===== src/rtl/instr_sequencer.sv =====
// Fetch/issue controller: reads 9-bit instruction words from a synchronous ROM
// and presents them one at a time to the processor control unit.
module instr_sequencer #(
  parameter int ADDR_W  = 5,
  parameter int TIMEOUT = 15,
  parameter int TO_W    = 4
) (
  input  logic              clock,
  input  logic              reset,
  input  logic              start,
  input  logic              step_mode,
  input  logic              abort,
  output logic [ADDR_W-1:0] mem_addr,
  output logic              mem_rd,
  input  logic [8:0]        mem_rdata,
  output logic [8:0]        proc_din,
  output logic              proc_run,
  input  logic              proc_done,
  output logic [ADDR_W-1:0] pc_out,
  output logic              busy,
  output logic              halted,
  output logic              fault
);

  typedef enum logic [2:0] {
    S_IDLE,
    S_FETCH,
    S_LATCH,
    S_EXEC,
    S_HALTED,
    S_FAULT
  } state_t;

  localparam logic [TO_W-1:0] WDOG_LAST = TO_W'(TIMEOUT - 1);
  localparam logic [2:0]      HALT_OP   = 3'b111;

  state_t            state, state_nx;
  logic [ADDR_W-1:0] pc, pc_nx;
  logic [TO_W-1:0]   wdog, wdog_nx;
  logic [8:0]        din_nx;
  logic              run_nx, rd_nx, busy_nx, halted_nx, fault_nx;

  assign mem_addr = pc;
  assign pc_out   = pc;

  always_comb begin
    // NOTE: every target gets a default first, so no path through the block
    // leaves one unassigned and no latch is inferred.
    state_nx  = state;
    pc_nx     = pc;
    wdog_nx   = wdog;
    din_nx    = proc_din;
    run_nx    = proc_run;
    halted_nx = halted;
    fault_nx  = fault;

    if (abort && state != S_IDLE) begin
      state_nx  = S_IDLE;
      run_nx    = 1'b0;
      halted_nx = 1'b0;
      fault_nx  = 1'b0;
    end else begin
      unique case (state)
        S_IDLE: begin
          if (start && !abort) state_nx = S_FETCH;
        end
        S_FETCH: begin
          state_nx = S_LATCH;
        end
        S_LATCH: begin
          // Halt words stop here; proc_din keeps the last real instruction.
          if (mem_rdata[8:6] == HALT_OP) begin
            state_nx  = S_HALTED;
            halted_nx = 1'b1;
          end else begin
            din_nx   = mem_rdata;
            run_nx   = 1'b1;
            wdog_nx  = '0;
            state_nx = S_EXEC;
          end
        end
        S_EXEC: begin
          wdog_nx = wdog + 1'b1;
          if (proc_done) begin
            run_nx   = 1'b0;
            pc_nx    = pc + 1'b1;
            state_nx = step_mode ? S_IDLE : S_FETCH;
          end else if (wdog == WDOG_LAST) begin
            run_nx   = 1'b0;
            fault_nx = 1'b1;
            state_nx = S_FAULT;
          end
        end
        S_HALTED, S_FAULT: begin
          if (start) begin
            halted_nx = 1'b0;
            fault_nx  = 1'b0;
            pc_nx     = '0;
            state_nx  = S_FETCH;
          end
        end
        default: begin
          state_nx = S_IDLE;
        end
      endcase
    end

    // Strobes are registered from the next state so they line up with it.
    rd_nx   = (state_nx == S_FETCH);
    busy_nx = (state_nx == S_FETCH) || (state_nx == S_LATCH) || (state_nx == S_EXEC);
  end

  // NOTE: non-blocking assignments so every register updates from pre-edge values.
  always_ff @(posedge clock or posedge reset) begin
    if (reset) begin
      state    <= S_IDLE;
      pc       <= '0;
      wdog     <= '0;
      proc_din <= '0;
      proc_run <= 1'b0;
      mem_rd   <= 1'b0;
      busy     <= 1'b0;
      halted   <= 1'b0;
      fault    <= 1'b0;
    end else begin
      state    <= state_nx;
      pc       <= pc_nx;
      wdog     <= wdog_nx;
      proc_din <= din_nx;
      proc_run <= run_nx;
      mem_rd   <= rd_nx;
      busy     <= busy_nx;
      halted   <= halted_nx;
      fault    <= fault_nx;
    end
  end

endmodule


===== config.mk =====
export PLATFORM = ihp-sg13g2
export DESIGN_NAME = instr_sequencer
export DESIGN_NICKNAME = d
export VERILOG_FILES = /design/src/rtl/instr_sequencer.sv
export SDC_FILE = /design/constraint.sdc
export NUM_CORES = 1
export LEC_CHECK = 0
export BUFFER_PORTS_ARGS = -buffer_cell sg13g2_buf_2
export CAP_MARGIN = 10
export CORE_UTILIZATION = 55
export DETAILED_ROUTE_END_ITERATION = 8
export GPL_TIMING_DRIVEN = 1
export PLACE_DENSITY = 0.84
export SKIP_LAST_GASP = 1
export SYNTH_ARGS = -nofsm -noshare
export SYNTH_HDL_FRONTEND = slang
export SYNTH_SLANG_ARGS = --single-unit

===== constraint.sdc =====
create_clock -name clock -period 2.8 [get_ports clock]
set_input_delay 0.28 -clock clock [delete_from_list [all_inputs] [get_ports clock]]
set_output_delay 0.28 -clock clock [all_outputs]
set_load 0.01 [all_outputs]

==> results of run 1 <==
==> kinds of logic (layout without fill, tap and decap cells) <==
family	Yosys count	count (layout)
flops	26	26
buf+inv	11	53
compound gates	21	21
xor+xnor	1	1
mux	10	10
simple gates	55	55
==> sequential cells by signal (all words and copies together) (netlist names) <==
| name | cells |
|---|---|
| busy | 1 |
| fault | 1 |
| halted | 1 |
| mem_addr | 5 |
| mem_rd | 1 |
| proc_din | 9 |
| proc_run | 1 |
| state | 3 |
| wdog | 4 |
==> metrics by stage <==
stage                     utilization [%]  std cells  worst slack (ns)
after floorplan                         -        124             1.802
after global placement              66.96        159             1.472
after detailed placement            66.96        159             1.428
after CTS                           68.42        166             1.481
after global routing                68.42        166             1.380
final                               68.42        166             1.486
==> cells in the final DEF, fill, tap and decap left out, drive strengths merged, types with 5 or more instances in the layout <==
master	instances
buf	48
nand2	6
nor2b	10
inv	5
o21ai	13
mux2	10
nor3	9
nor2	11
dfrbpq	26
==> cell type report <==
type	instances	area share, %
flip-flops and latches	26	48.21
multi-input cells	87	34.62
repair buffers	43	14.42
clock buffers	5	1.717
inverters	3	0.6181
clock inverters	2	0.4121
==> routing by layer <==
layer,vias to the layer above,routed length [microns]
Metal4,0,126
Metal2,449,2079
Metal3,26,1853
Metal1,526,-
Metal5,-,0
==> power groups by stage <==
stage | combinational, uW | clock (uW) | sequential [uW]
2_1_floorplan | 113 | 0 | 720
3_3_place_gp | 227 | 0 | 708
5_1_grt | 252 | 130 | 710
4_1_cts | 234 | 116 | 701
6_report | 229 | 113 | 700
3_5_place_dp | 233 | 0 | 713
==> worst max-delay path by stage <==
stage	end	start
floorplan	proc_din[0]	mem_rdata[8]
global placement	proc_din[2]	mem_rdata[8]
detailed placement	proc_din[1]	mem_rdata[6]
CTS	proc_din[1]	state[1]
global route	proc_din[3]	state[1]
finish	proc_din[1]	state[1]
==> qor.yml, run 1 <==
outcome:
  run_status: "finished, final reports clean"
sta:
  layout_min_cycle_time_ns: 1.314
  setup_viol: 0
  timing.final.crit_share_pct: 46.94
  tns_ns: 0
  fmax_mhz: 760.9
  hold-worst-slack_ns: 0.2615
  hold_violations: 0
  slew_headroom_pct: 89.03
  drv_fanout: 0
  rsz0062_at_grt: "false"
  maxSlewViolCount: 0
  tightest_slew_ns: 0.2751
  finClkSkew_ns: 0.01237
cts:
  clock_sinks: 26
  cts_hold_buffers: 0
  clkLatencyLatePin_ns: 0.21
  clock_path_buffers: 2
  post_cts_resize_count: 0
  htree_levels: 2
  cts_setup_buffers: 0
  cts_buffers: 5
  clk_pin_slew_ns: 0.08
  root_buffer: "buf_2"
  tritoncts: "done"
grt:
  grt_pass1_wl_microns: 6429
  grt_pass1_vias: 1040
  grt_max_degree: 9
  use_metal2_pct: 15.40
  groute.usage.overall_pct: 5.963
  grt_overflow: 0
  grt-busiest-layer: "Metal2"
  gr-usage-metal4_pct: 0
  antenna_found_initial: 0
  grt.metal3_usage_pct: 9.195
detailed_routing:
  dr.pass1.iters: 4
  wl_microns: 4059
  drc: 0
  vias: 1001
  dr.first_iter.drc_count: 49
  vias_per_cell: 6.030
  wl_per_cell_microns: 24.45
  postRouteAntennaNets: 0
hold_path:
  min_delay_path_depth: 2
  hold_class: "in2reg"
  min-delay-start: "abort"
  hold_path_end: "state[1]"
final_layout:
  design_area_sq_um: 2642
  layout.nets: 181
  num_antenna_cells: 0
  regArea_sq_um: 1274
  fillers: 181
  drive_above_1_share_pct: 28.92
  multi_input_area_sq_um: 914.5
  area_delta_synth_final_pct: 15.56
synth:
  synth_mux_area_share_pct: 8.016
  yosysTopAreaCell: "dfrbpq_1"
  synthCells: 124
  synth_compound_area_share_pct: 9.048
  synth_area_per_cell_sq_um: 18.44
  synth_common_cells: "dfrbpq_1 (26), o21ai_1 (13), nor2_1 (10)"
  syn_area_sq_um: 2286
  synth_xor_area_share_pct: 0.6349
  synthTopCellsByArea: "dfrbpq_1 (56%), mux2_1 (7.1%), o21ai_1 (5.2%)"
  synth_comb_area_leader: "simple AND/OR/NAND/NOR gates"
  ys_types: 28
  ys_warn_count: 1
  ys_ff_latch: 26
  synth_most_common_cell: "dfrbpq_1"
  synth_flop_cell: "dfrbpq_1"
  yosysSeqAreaShare_pct: 55.71
  syn-num-nets: 139
  synth-simple-area-share_pct: 22.30
  synth.top_cell.area_share_pct: 55.71
power:
  pwr-share-seq_pct: 67.1
  power.total_uw: 1043
  p_int_uw: 812.9
  combPwrFrac_pct: 22.0
  ir_drop_v: 0.001633
  swShare_pct: 22.07
  power_leakage_uw: 0.09271
  powerDensity_nw_per_um2: 394.9
  p_clk_share_pct: 10.9
  switching_power_uw: 230.3
floorplanning:
  num_rows: 16
  tap_cells: 0
  fp.dieW_microns: 99.47
  die_y_microns: 99.47
  die_area_sq_um: 9894
  floorplan.initialDensity_pct: 59.21
  ios: 39
  design.core.area_sq_um: 3861
setup_path:
  cp_num_buf_inv: 1
  ff2ff_setup_slack_ns: 1.49
  end_kind: "flop"
  cp.required_ns: 2.89
  timing.rr.start: "state[1]"
  r2r_cells: 5
  critPathTopFamily: "simple AND/OR/NAND/NOR gates"
  crit_type: "reg2reg"
  start_kind: "flop"
  crit_path_top_delay_cell: "dfrbpq_1"
  critical_path.cell_chain: "nand2b_1 -> nor3_2 -> nor2b_1 -> buf_1 -> mux2_1"
  arrival_ns: 1.40
  worstReg2RegEnd: "proc_din[1]"
  max_stage_delay_ns: 0.26
  cp.depth: 5
  cp_max_fo: 6
placement:
  gp_congestion: 0.4890
  port_buffers: 38
  hpwl_microns: 3251
  placed_area_sq_um: 2586
flow_run:
  maxCapViolations: 0
(Power assumes the default switching activity.)
==> run 2: changes to the inputs <==
--- a/config.mk
+++ b/config.mk
@@ -7,10 +7,10 @@
 export LEC_CHECK = 0
 export BUFFER_PORTS_ARGS = -buffer_cell sg13g2_buf_2
 export CAP_MARGIN = 10
-export CORE_UTILIZATION = 55
+export CORE_UTILIZATION = 52
 export DETAILED_ROUTE_END_ITERATION = 8
 export GPL_TIMING_DRIVEN = 1
-export PLACE_DENSITY = 0.84
+export PLACE_DENSITY = 0.8
 export SKIP_LAST_GASP = 1
 export SYNTH_ARGS = -nofsm -noshare
 export SYNTH_HDL_FRONTEND = slang
==> constraint.sdc (replaced) <==
create_clock -name clock -period 1.28 [get_ports clock]
set_input_delay 0.128 -clock clock [delete_from_list [all_inputs] [get_ports clock]]
set_output_delay 0.128 -clock clock [all_outputs]
set_load 0.01 [all_outputs]
==> qor.yml, run 2 (synthesis results as in run 1) <==
sta:
  maxSlewViolCount: 0  # unchanged
  fmax_mhz: 864.5  # +14%
  timing.final.crit_share_pct: 90.37  # +43 points
  rsz0062_at_grt: "false"
  hold_violations: 0  # unchanged
  layout_min_cycle_time_ns: 1.157  # -0.1574 ns
  setup_viol: 0  # unchanged
  tightest_slew_ns: 0.2486  # -0.02647 ns
  slew_headroom_pct: 90.08  # +1.1 points
  finClkSkew_ns: 0.01075  # -0.001619 ns
  tns_ns: 0  # unchanged
  drv_fanout: 0  # unchanged
  hold-worst-slack_ns: 0.1063  # -0.1552 ns
hold_path:
  min-delay-start: "abort"
  hold_class: "in2reg"
detailed_routing:
  dr_wl_metal3_microns: 1816  # -2.0%
  dr.first_iter.drc_count: 54  # +10%
  wl_per_cell_microns: 24.52  # +0.28%
  vias_per_cell: 5.820  # -3.5%
  wl_microns: 4095  # +0.89%
  drt-metal2-wl_microns: 2201  # +5.9%
  postRouteAntennaNets: 0  # unchanged
  dr.pass1.iters: 4  # unchanged
  drc: 0  # unchanged
  dr_wl_metal4_microns: 77  # -39%
  vias: 972  # -2.9%
power:
  power.total_uw: 2279  # +120%
  pwr-share-seq_pct: 67.2  # about the same
  combPwrFrac_pct: 21.9  # about the same
  ir_drop_v: 0.007719  # +370%
  p_clk_share_pct: 10.8  # about the same
  powerDensity_nw_per_um2: 860.5  # +120%
  swShare_pct: 21.94  # -0.13 points
  p_int_uw: 1779  # +120%
  switching_power_uw: 500.1  # +120%
  power_leakage_uw: 0.1122  # +21%
floorplanning:
  design.core.area_sq_um: 4226  # +9.4%
  num_rows: 17  # +1
  floorplan.initialDensity_pct: 54.10  # -5.1 points
  tap_cells: 0  # unchanged
  fp.dieW_microns: 101.3  # +1.8%
  die_y_microns: 101.3  # +1.8%
  ios: 39  # unchanged
  die_area_sq_um: 10260  # +3.7%
placement:
  port_buffers: 38  # unchanged
  gp_congestion: 0.5269  # +7.8%
  hpwl_microns: 3284  # +1.0%
setup_path:
  startpoint: "state[2]"
  arrival_ns: 1.24  # -0.16 ns
  end_kind: "flop"
  cp.required_ns: 1.37  # -1.52 ns
  cp_max_fo: 7  # +1
  timing.rr.start: "state[2]"
  start_kind: "flop"
  crit_type: "reg2reg"
cts:
  tritoncts: "done"
  cts_buffers: 5  # unchanged
  clkLatencyLatePin_ns: 0.21  # about the same
  cts_setup_buffers: 0  # unchanged
  root_buffer: "buf_2"
  clock_path_buffers: 2  # unchanged
  clock_sinks: 26  # unchanged
  cts_hold_buffers: 0  # unchanged
  post_cts_resize_count: 0  # unchanged
  htree_levels: 2  # unchanged
  clk_pin_slew_ns: 0.08  # about the same
final_layout:
  top_register: "proc_din"
  final_cell_mix: "buf_2 (43), dfrbpq_1 (26), o21ai_1 (13), nor2_1 (10)"
  multi_input_area_sq_um: 914.5  # unchanged
  num_antenna_cells: 0  # unchanged
  area_delta_synth_final_pct: 15.87
  layout_commonest_cell: "buf_2"
  layout.nets: 182  # +0.55%
  largest_reg_flops: 9  # unchanged
  final_util_pct: 62.69  # -5.7 points
  drive_above_1_share_pct: 28.74  # -0.17 points
  fillers: 220  # +22%
  regArea_sq_um: 1274  # unchanged
grt:
  grt_pass1_wl_microns: 6508  # +1.2%
  antenna_found_initial: 0  # unchanged
  grt_max_degree: 9  # unchanged
  groute.usage.overall_pct: 5.767  # -0.20 points
  grt_overflow: 0  # unchanged
  grt_pass1_vias: 995  # -4.3%
flow_run:
  maxCapViolations: 0  # unchanged
outcome:
  run_status: "finished, final reports clean"
==> run 2: cell types whose count changed in the layout (fill, tap and decap cells not counted), sizes merged <==
cell	delta
buf	+1
==> run 2: worst paths after layout <==
path                          endpoint  slack (ns)  cells past startpoint
setup reg to reg           proc_din[8]        0.12                      5
min in group asynchronous  mem_addr[1]        0.28                      2
max in group asynchronous  mem_addr[2]        0.70                      3
setup / recovery           proc_din[8]        0.12                      5
hold reg to reg                wdog[3]        0.32                      1
hold / removal                state[0]        0.11                      2
==> run 2: power groups by stage <==
stage / logic, uW / clock network [uW] / registers, uW
2_1_floorplan: 247 / 0 / 1570
3_3_place_gp: 497 / 0 / 1550
3_5_place_dp: 506 / 0 / 1560
4_1_cts: 510 / 255 / 1540
5_1_grt: 546 / 280 / 1550
6_report: 500 / 247 / 1530
==> run 2: final cells by class <==
class | instances | share of cell area (%)
Timing Repair Buffer | 44 | 14.66
Clock inverter | 2 | 0.4110
Sequential cell | 26 | 48.08
Clock buffer | 5 | 1.712
Multi-Input combinational cell | 87 | 34.52
Inverter | 3 | 0.6164
==> run 2: critical path, stage by stage, from the launching register on <==
cell and delay [ns]:
dfrbpq_1 0.24, nand2b_1 0.14, nor3_2 0.13, nor2b_1 0.17, buf_1 0.16, mux2_1 0.19
==> run 2: per-layer routing <==
metal / global-route usage [%] / vias to the layer above / share of wire (%)
Metal5: 0 / - / 0
Metal4: 0 / 0 / 1.9
Metal3: 8.227 / 14 / 44
Metal2: 15.93 / 430 / 54
Metal1: - / 528 / -
==> run 2: through the flow <==
step | instance area [sq um] | setup WS [ns] | instances
finish | 2649 | 0.1232 | 167
global route | 2649 | 0.006745 | 167
CTS | 2649 | 0.1153 | 167
detailed placement | 2593 | 0.1402 | 160
global placement | 2593 | 0.1945 | 160
floorplan | 2286 | 0.3221 | 124
==> run 3: changes to the inputs <==
--- a/config.mk
+++ b/config.mk
@@ -7,10 +7,11 @@
 export LEC_CHECK = 0
 export BUFFER_PORTS_ARGS = -buffer_cell sg13g2_buf_2
 export CAP_MARGIN = 10
-export CORE_UTILIZATION = 52
+export CORE_UTILIZATION = 53
+export CTS_BUF_LIST = sg13g2_buf_8
 export DETAILED_ROUTE_END_ITERATION = 8
 export GPL_TIMING_DRIVEN = 1
-export PLACE_DENSITY = 0.8
+export PLACE_DENSITY = 0.81
 export SKIP_LAST_GASP = 1
 export SYNTH_ARGS = -nofsm -noshare
 export SYNTH_HDL_FRONTEND = slang
==> qor.yml, run 3 (synthesis results as in run 1) <==
power:
  power_leakage_uw: 0.1075  # -4.2%
  powerDensity_nw_per_um2: 928.3  # +7.9%
  ir_drop_v: 0.003929  # -49%
final_layout:
  final_cell_mix: "buf_2 (38), dfrbpq_1 (26), o21ai_1 (13), nor2_1 (10)"
  top_register: "proc_din"
  num_antenna_cells: 0  # unchanged
  final_util_pct: 65.22  # +2.5 points
  drive_above_1_share_pct: 28.40  # -0.34 points
  fillers: 214  # -2.7%
  layout_commonest_cell: "buf_2"
  layout.nets: 184  # +1.1%
  largest_reg_flops: 9  # unchanged
  area_delta_synth_final_pct: 19.68
detailed_routing:
  drc: 0  # unchanged
  dr_wl_metal4_microns: 151  # +96%
  postRouteAntennaNets: 0  # unchanged
  vias: 1015  # +4.4%
  dr.pass1.iters: 4  # unchanged
  vias_per_cell: 6.006  # +3.2%
  dr_wl_metal3_microns: 1781  # -1.9%
  wl_per_cell_microns: 24.38  # -0.58%
  drt-metal2-wl_microns: 2187  # -0.64%
  wl_microns: 4120  # +0.61%
  dr.first_iter.drc_count: 43  # -20%
cts:
  root_buffer: "buf_8"
  clkLatencyLatePin_ns: 0.14  # -0.07 ns
  htree_levels: 2  # unchanged
  tritoncts: "done"
  post_cts_resize_count: 0  # unchanged
  clock_sinks: 26  # unchanged
  clock_path_buffers: 2  # unchanged
  cts_hold_buffers: 0  # unchanged
  clk_pin_slew_ns: 0.03  # -0.05 ns
  cts_buffers: 5  # unchanged
  cts_setup_buffers: 0  # unchanged
sta:
  layout_min_cycle_time_ns: 1.169  # +0.01267 ns
  setup_ws_ns: 0.1106  # -0.01267 ns
  slew_headroom_pct: 90.52  # +0.44 points
  setup_viol: 0  # unchanged
  tns_ns: 0  # unchanged
  rsz0062_at_grt: "false"
  tightest_slew_ns: 0.2377  # -0.01093 ns
  fmax_mhz: 855.1  # -1.1%
  hold-worst-slack_ns: 0.1744  # +0.06806 ns
  drv_fanout: 0  # unchanged
  hold_violations: 0  # unchanged
  finClkSkew_ns: 0.003494  # -0.007258 ns
  timing.final.crit_share_pct: 91.36  # +0.99 points
  maxSlewViolCount: 0  # unchanged
floorplanning:
  die_area_sq_um: 10140  # -1.2%
  num_rows: 17  # unchanged
  design.core.area_sq_um: 4195  # -0.73%
  floorplan.initialDensity_pct: 54.50  # +0.40 points
  die_y_microns: 100.7  # -0.62%
  tap_cells: 0  # unchanged
  ios: 39  # unchanged
  fp.dieW_microns: 100.7  # -0.62%
placement:
  post-place-ws_ns: 0.1323  # -0.007900 ns
  gp_congestion: 0.4890  # -7.2%
  hpwl_microns: 3291  # +0.19%
  port_buffers: 38  # unchanged
grt:
  grt_max_degree: 9  # unchanged
  grt_pass1_vias: 1058  # +6.3%
  antenna_found_initial: 0  # unchanged
  groute.usage.overall_pct: 6.019  # +0.25 points
  grt_overflow: 0  # unchanged
  grt_pass1_wl_microns: 6458  # -0.77%
setup_path:
  cp.required_ns: 1.31  # -0.06 ns
  cp_max_fo: 7  # unchanged
  start_kind: "flop"
  arrival_ns: 1.20  # -0.04 ns
  crit_type: "reg2reg"
  end_kind: "flop"
outcome:
  run_status: "finished, final reports clean"
flow_run:
  maxCapViolations: 0  # unchanged
hold_path:
  hold_class: "in2reg"
[run 3: worst paths after layout]
check                           cells after the start         start          end  slack (ns)
worst max-delay path                                5      state[2]  proc_din[5]        0.11
worst min-delay path                                2  mem_rdata[0]  proc_din[0]        0.17
max in group asynchronous                           3         reset  proc_din[7]        0.75
worst min register to register                      1       wdog[3]      wdog[3]        0.30
worst max register to register                      5      state[2]  proc_din[5]        0.11
min in group asynchronous                           2         reset  proc_din[1]        0.24
[run 3: report_power, final]
| part | internal, uW | switching, uW |
|---|---|---|
| sequential | 1430 | 115 |
| combinational | 278 | 224 |
| clock | 293 | 197 |
| total | 2000 | 536 |
[run 3: critical path, stage by stage, from the launching register on]
cell and delay (ns):
dfrbpq_1 0.22, nand2b_1 0.15, nor3_2 0.15, nor2b_1 0.18, buf_1 0.17, mux2_1 0.19
[run 3: cell type report]
cell class / instances / area, sq um / share of cell area, %
flip-flops and latches: 26 / 1274 / 46.55
repair buffers: 46 / 402.8 / 14.72
clock buffers: 5 / 117.9 / 4.310
inverters: 3 / 16.33 / 0.5968
multi-input cells: 87 / 914.5 / 33.42
clock inverters: 2 / 10.89 / 0.3979
[run 3: stage by stage]
stage / instances / power [uW] / area (sq um)
after floorplan: 124 / 1821 / 2286
after global placement: 162 / 2045 / 2607
after detailed placement: 162 / 2066 / 2607
after CTS: 169 / 2555 / 2736
after global routing: 169 / 2644 / 2736
final: 169 / 2540 / 2736
[run 3: routing by layer]
| layer | up-vias | GRT usage [%] | share of wire [%] |
|---|---|---|---|
| Metal1 | 533 | - | - |
| Metal2 | 460 | 15.89 | 53 |
| Metal3 | 22 | 8.746 | 43 |
| Metal4 | 0 | 0.3986 | 3.7 |
| Metal5 | - | 0 | 0 |
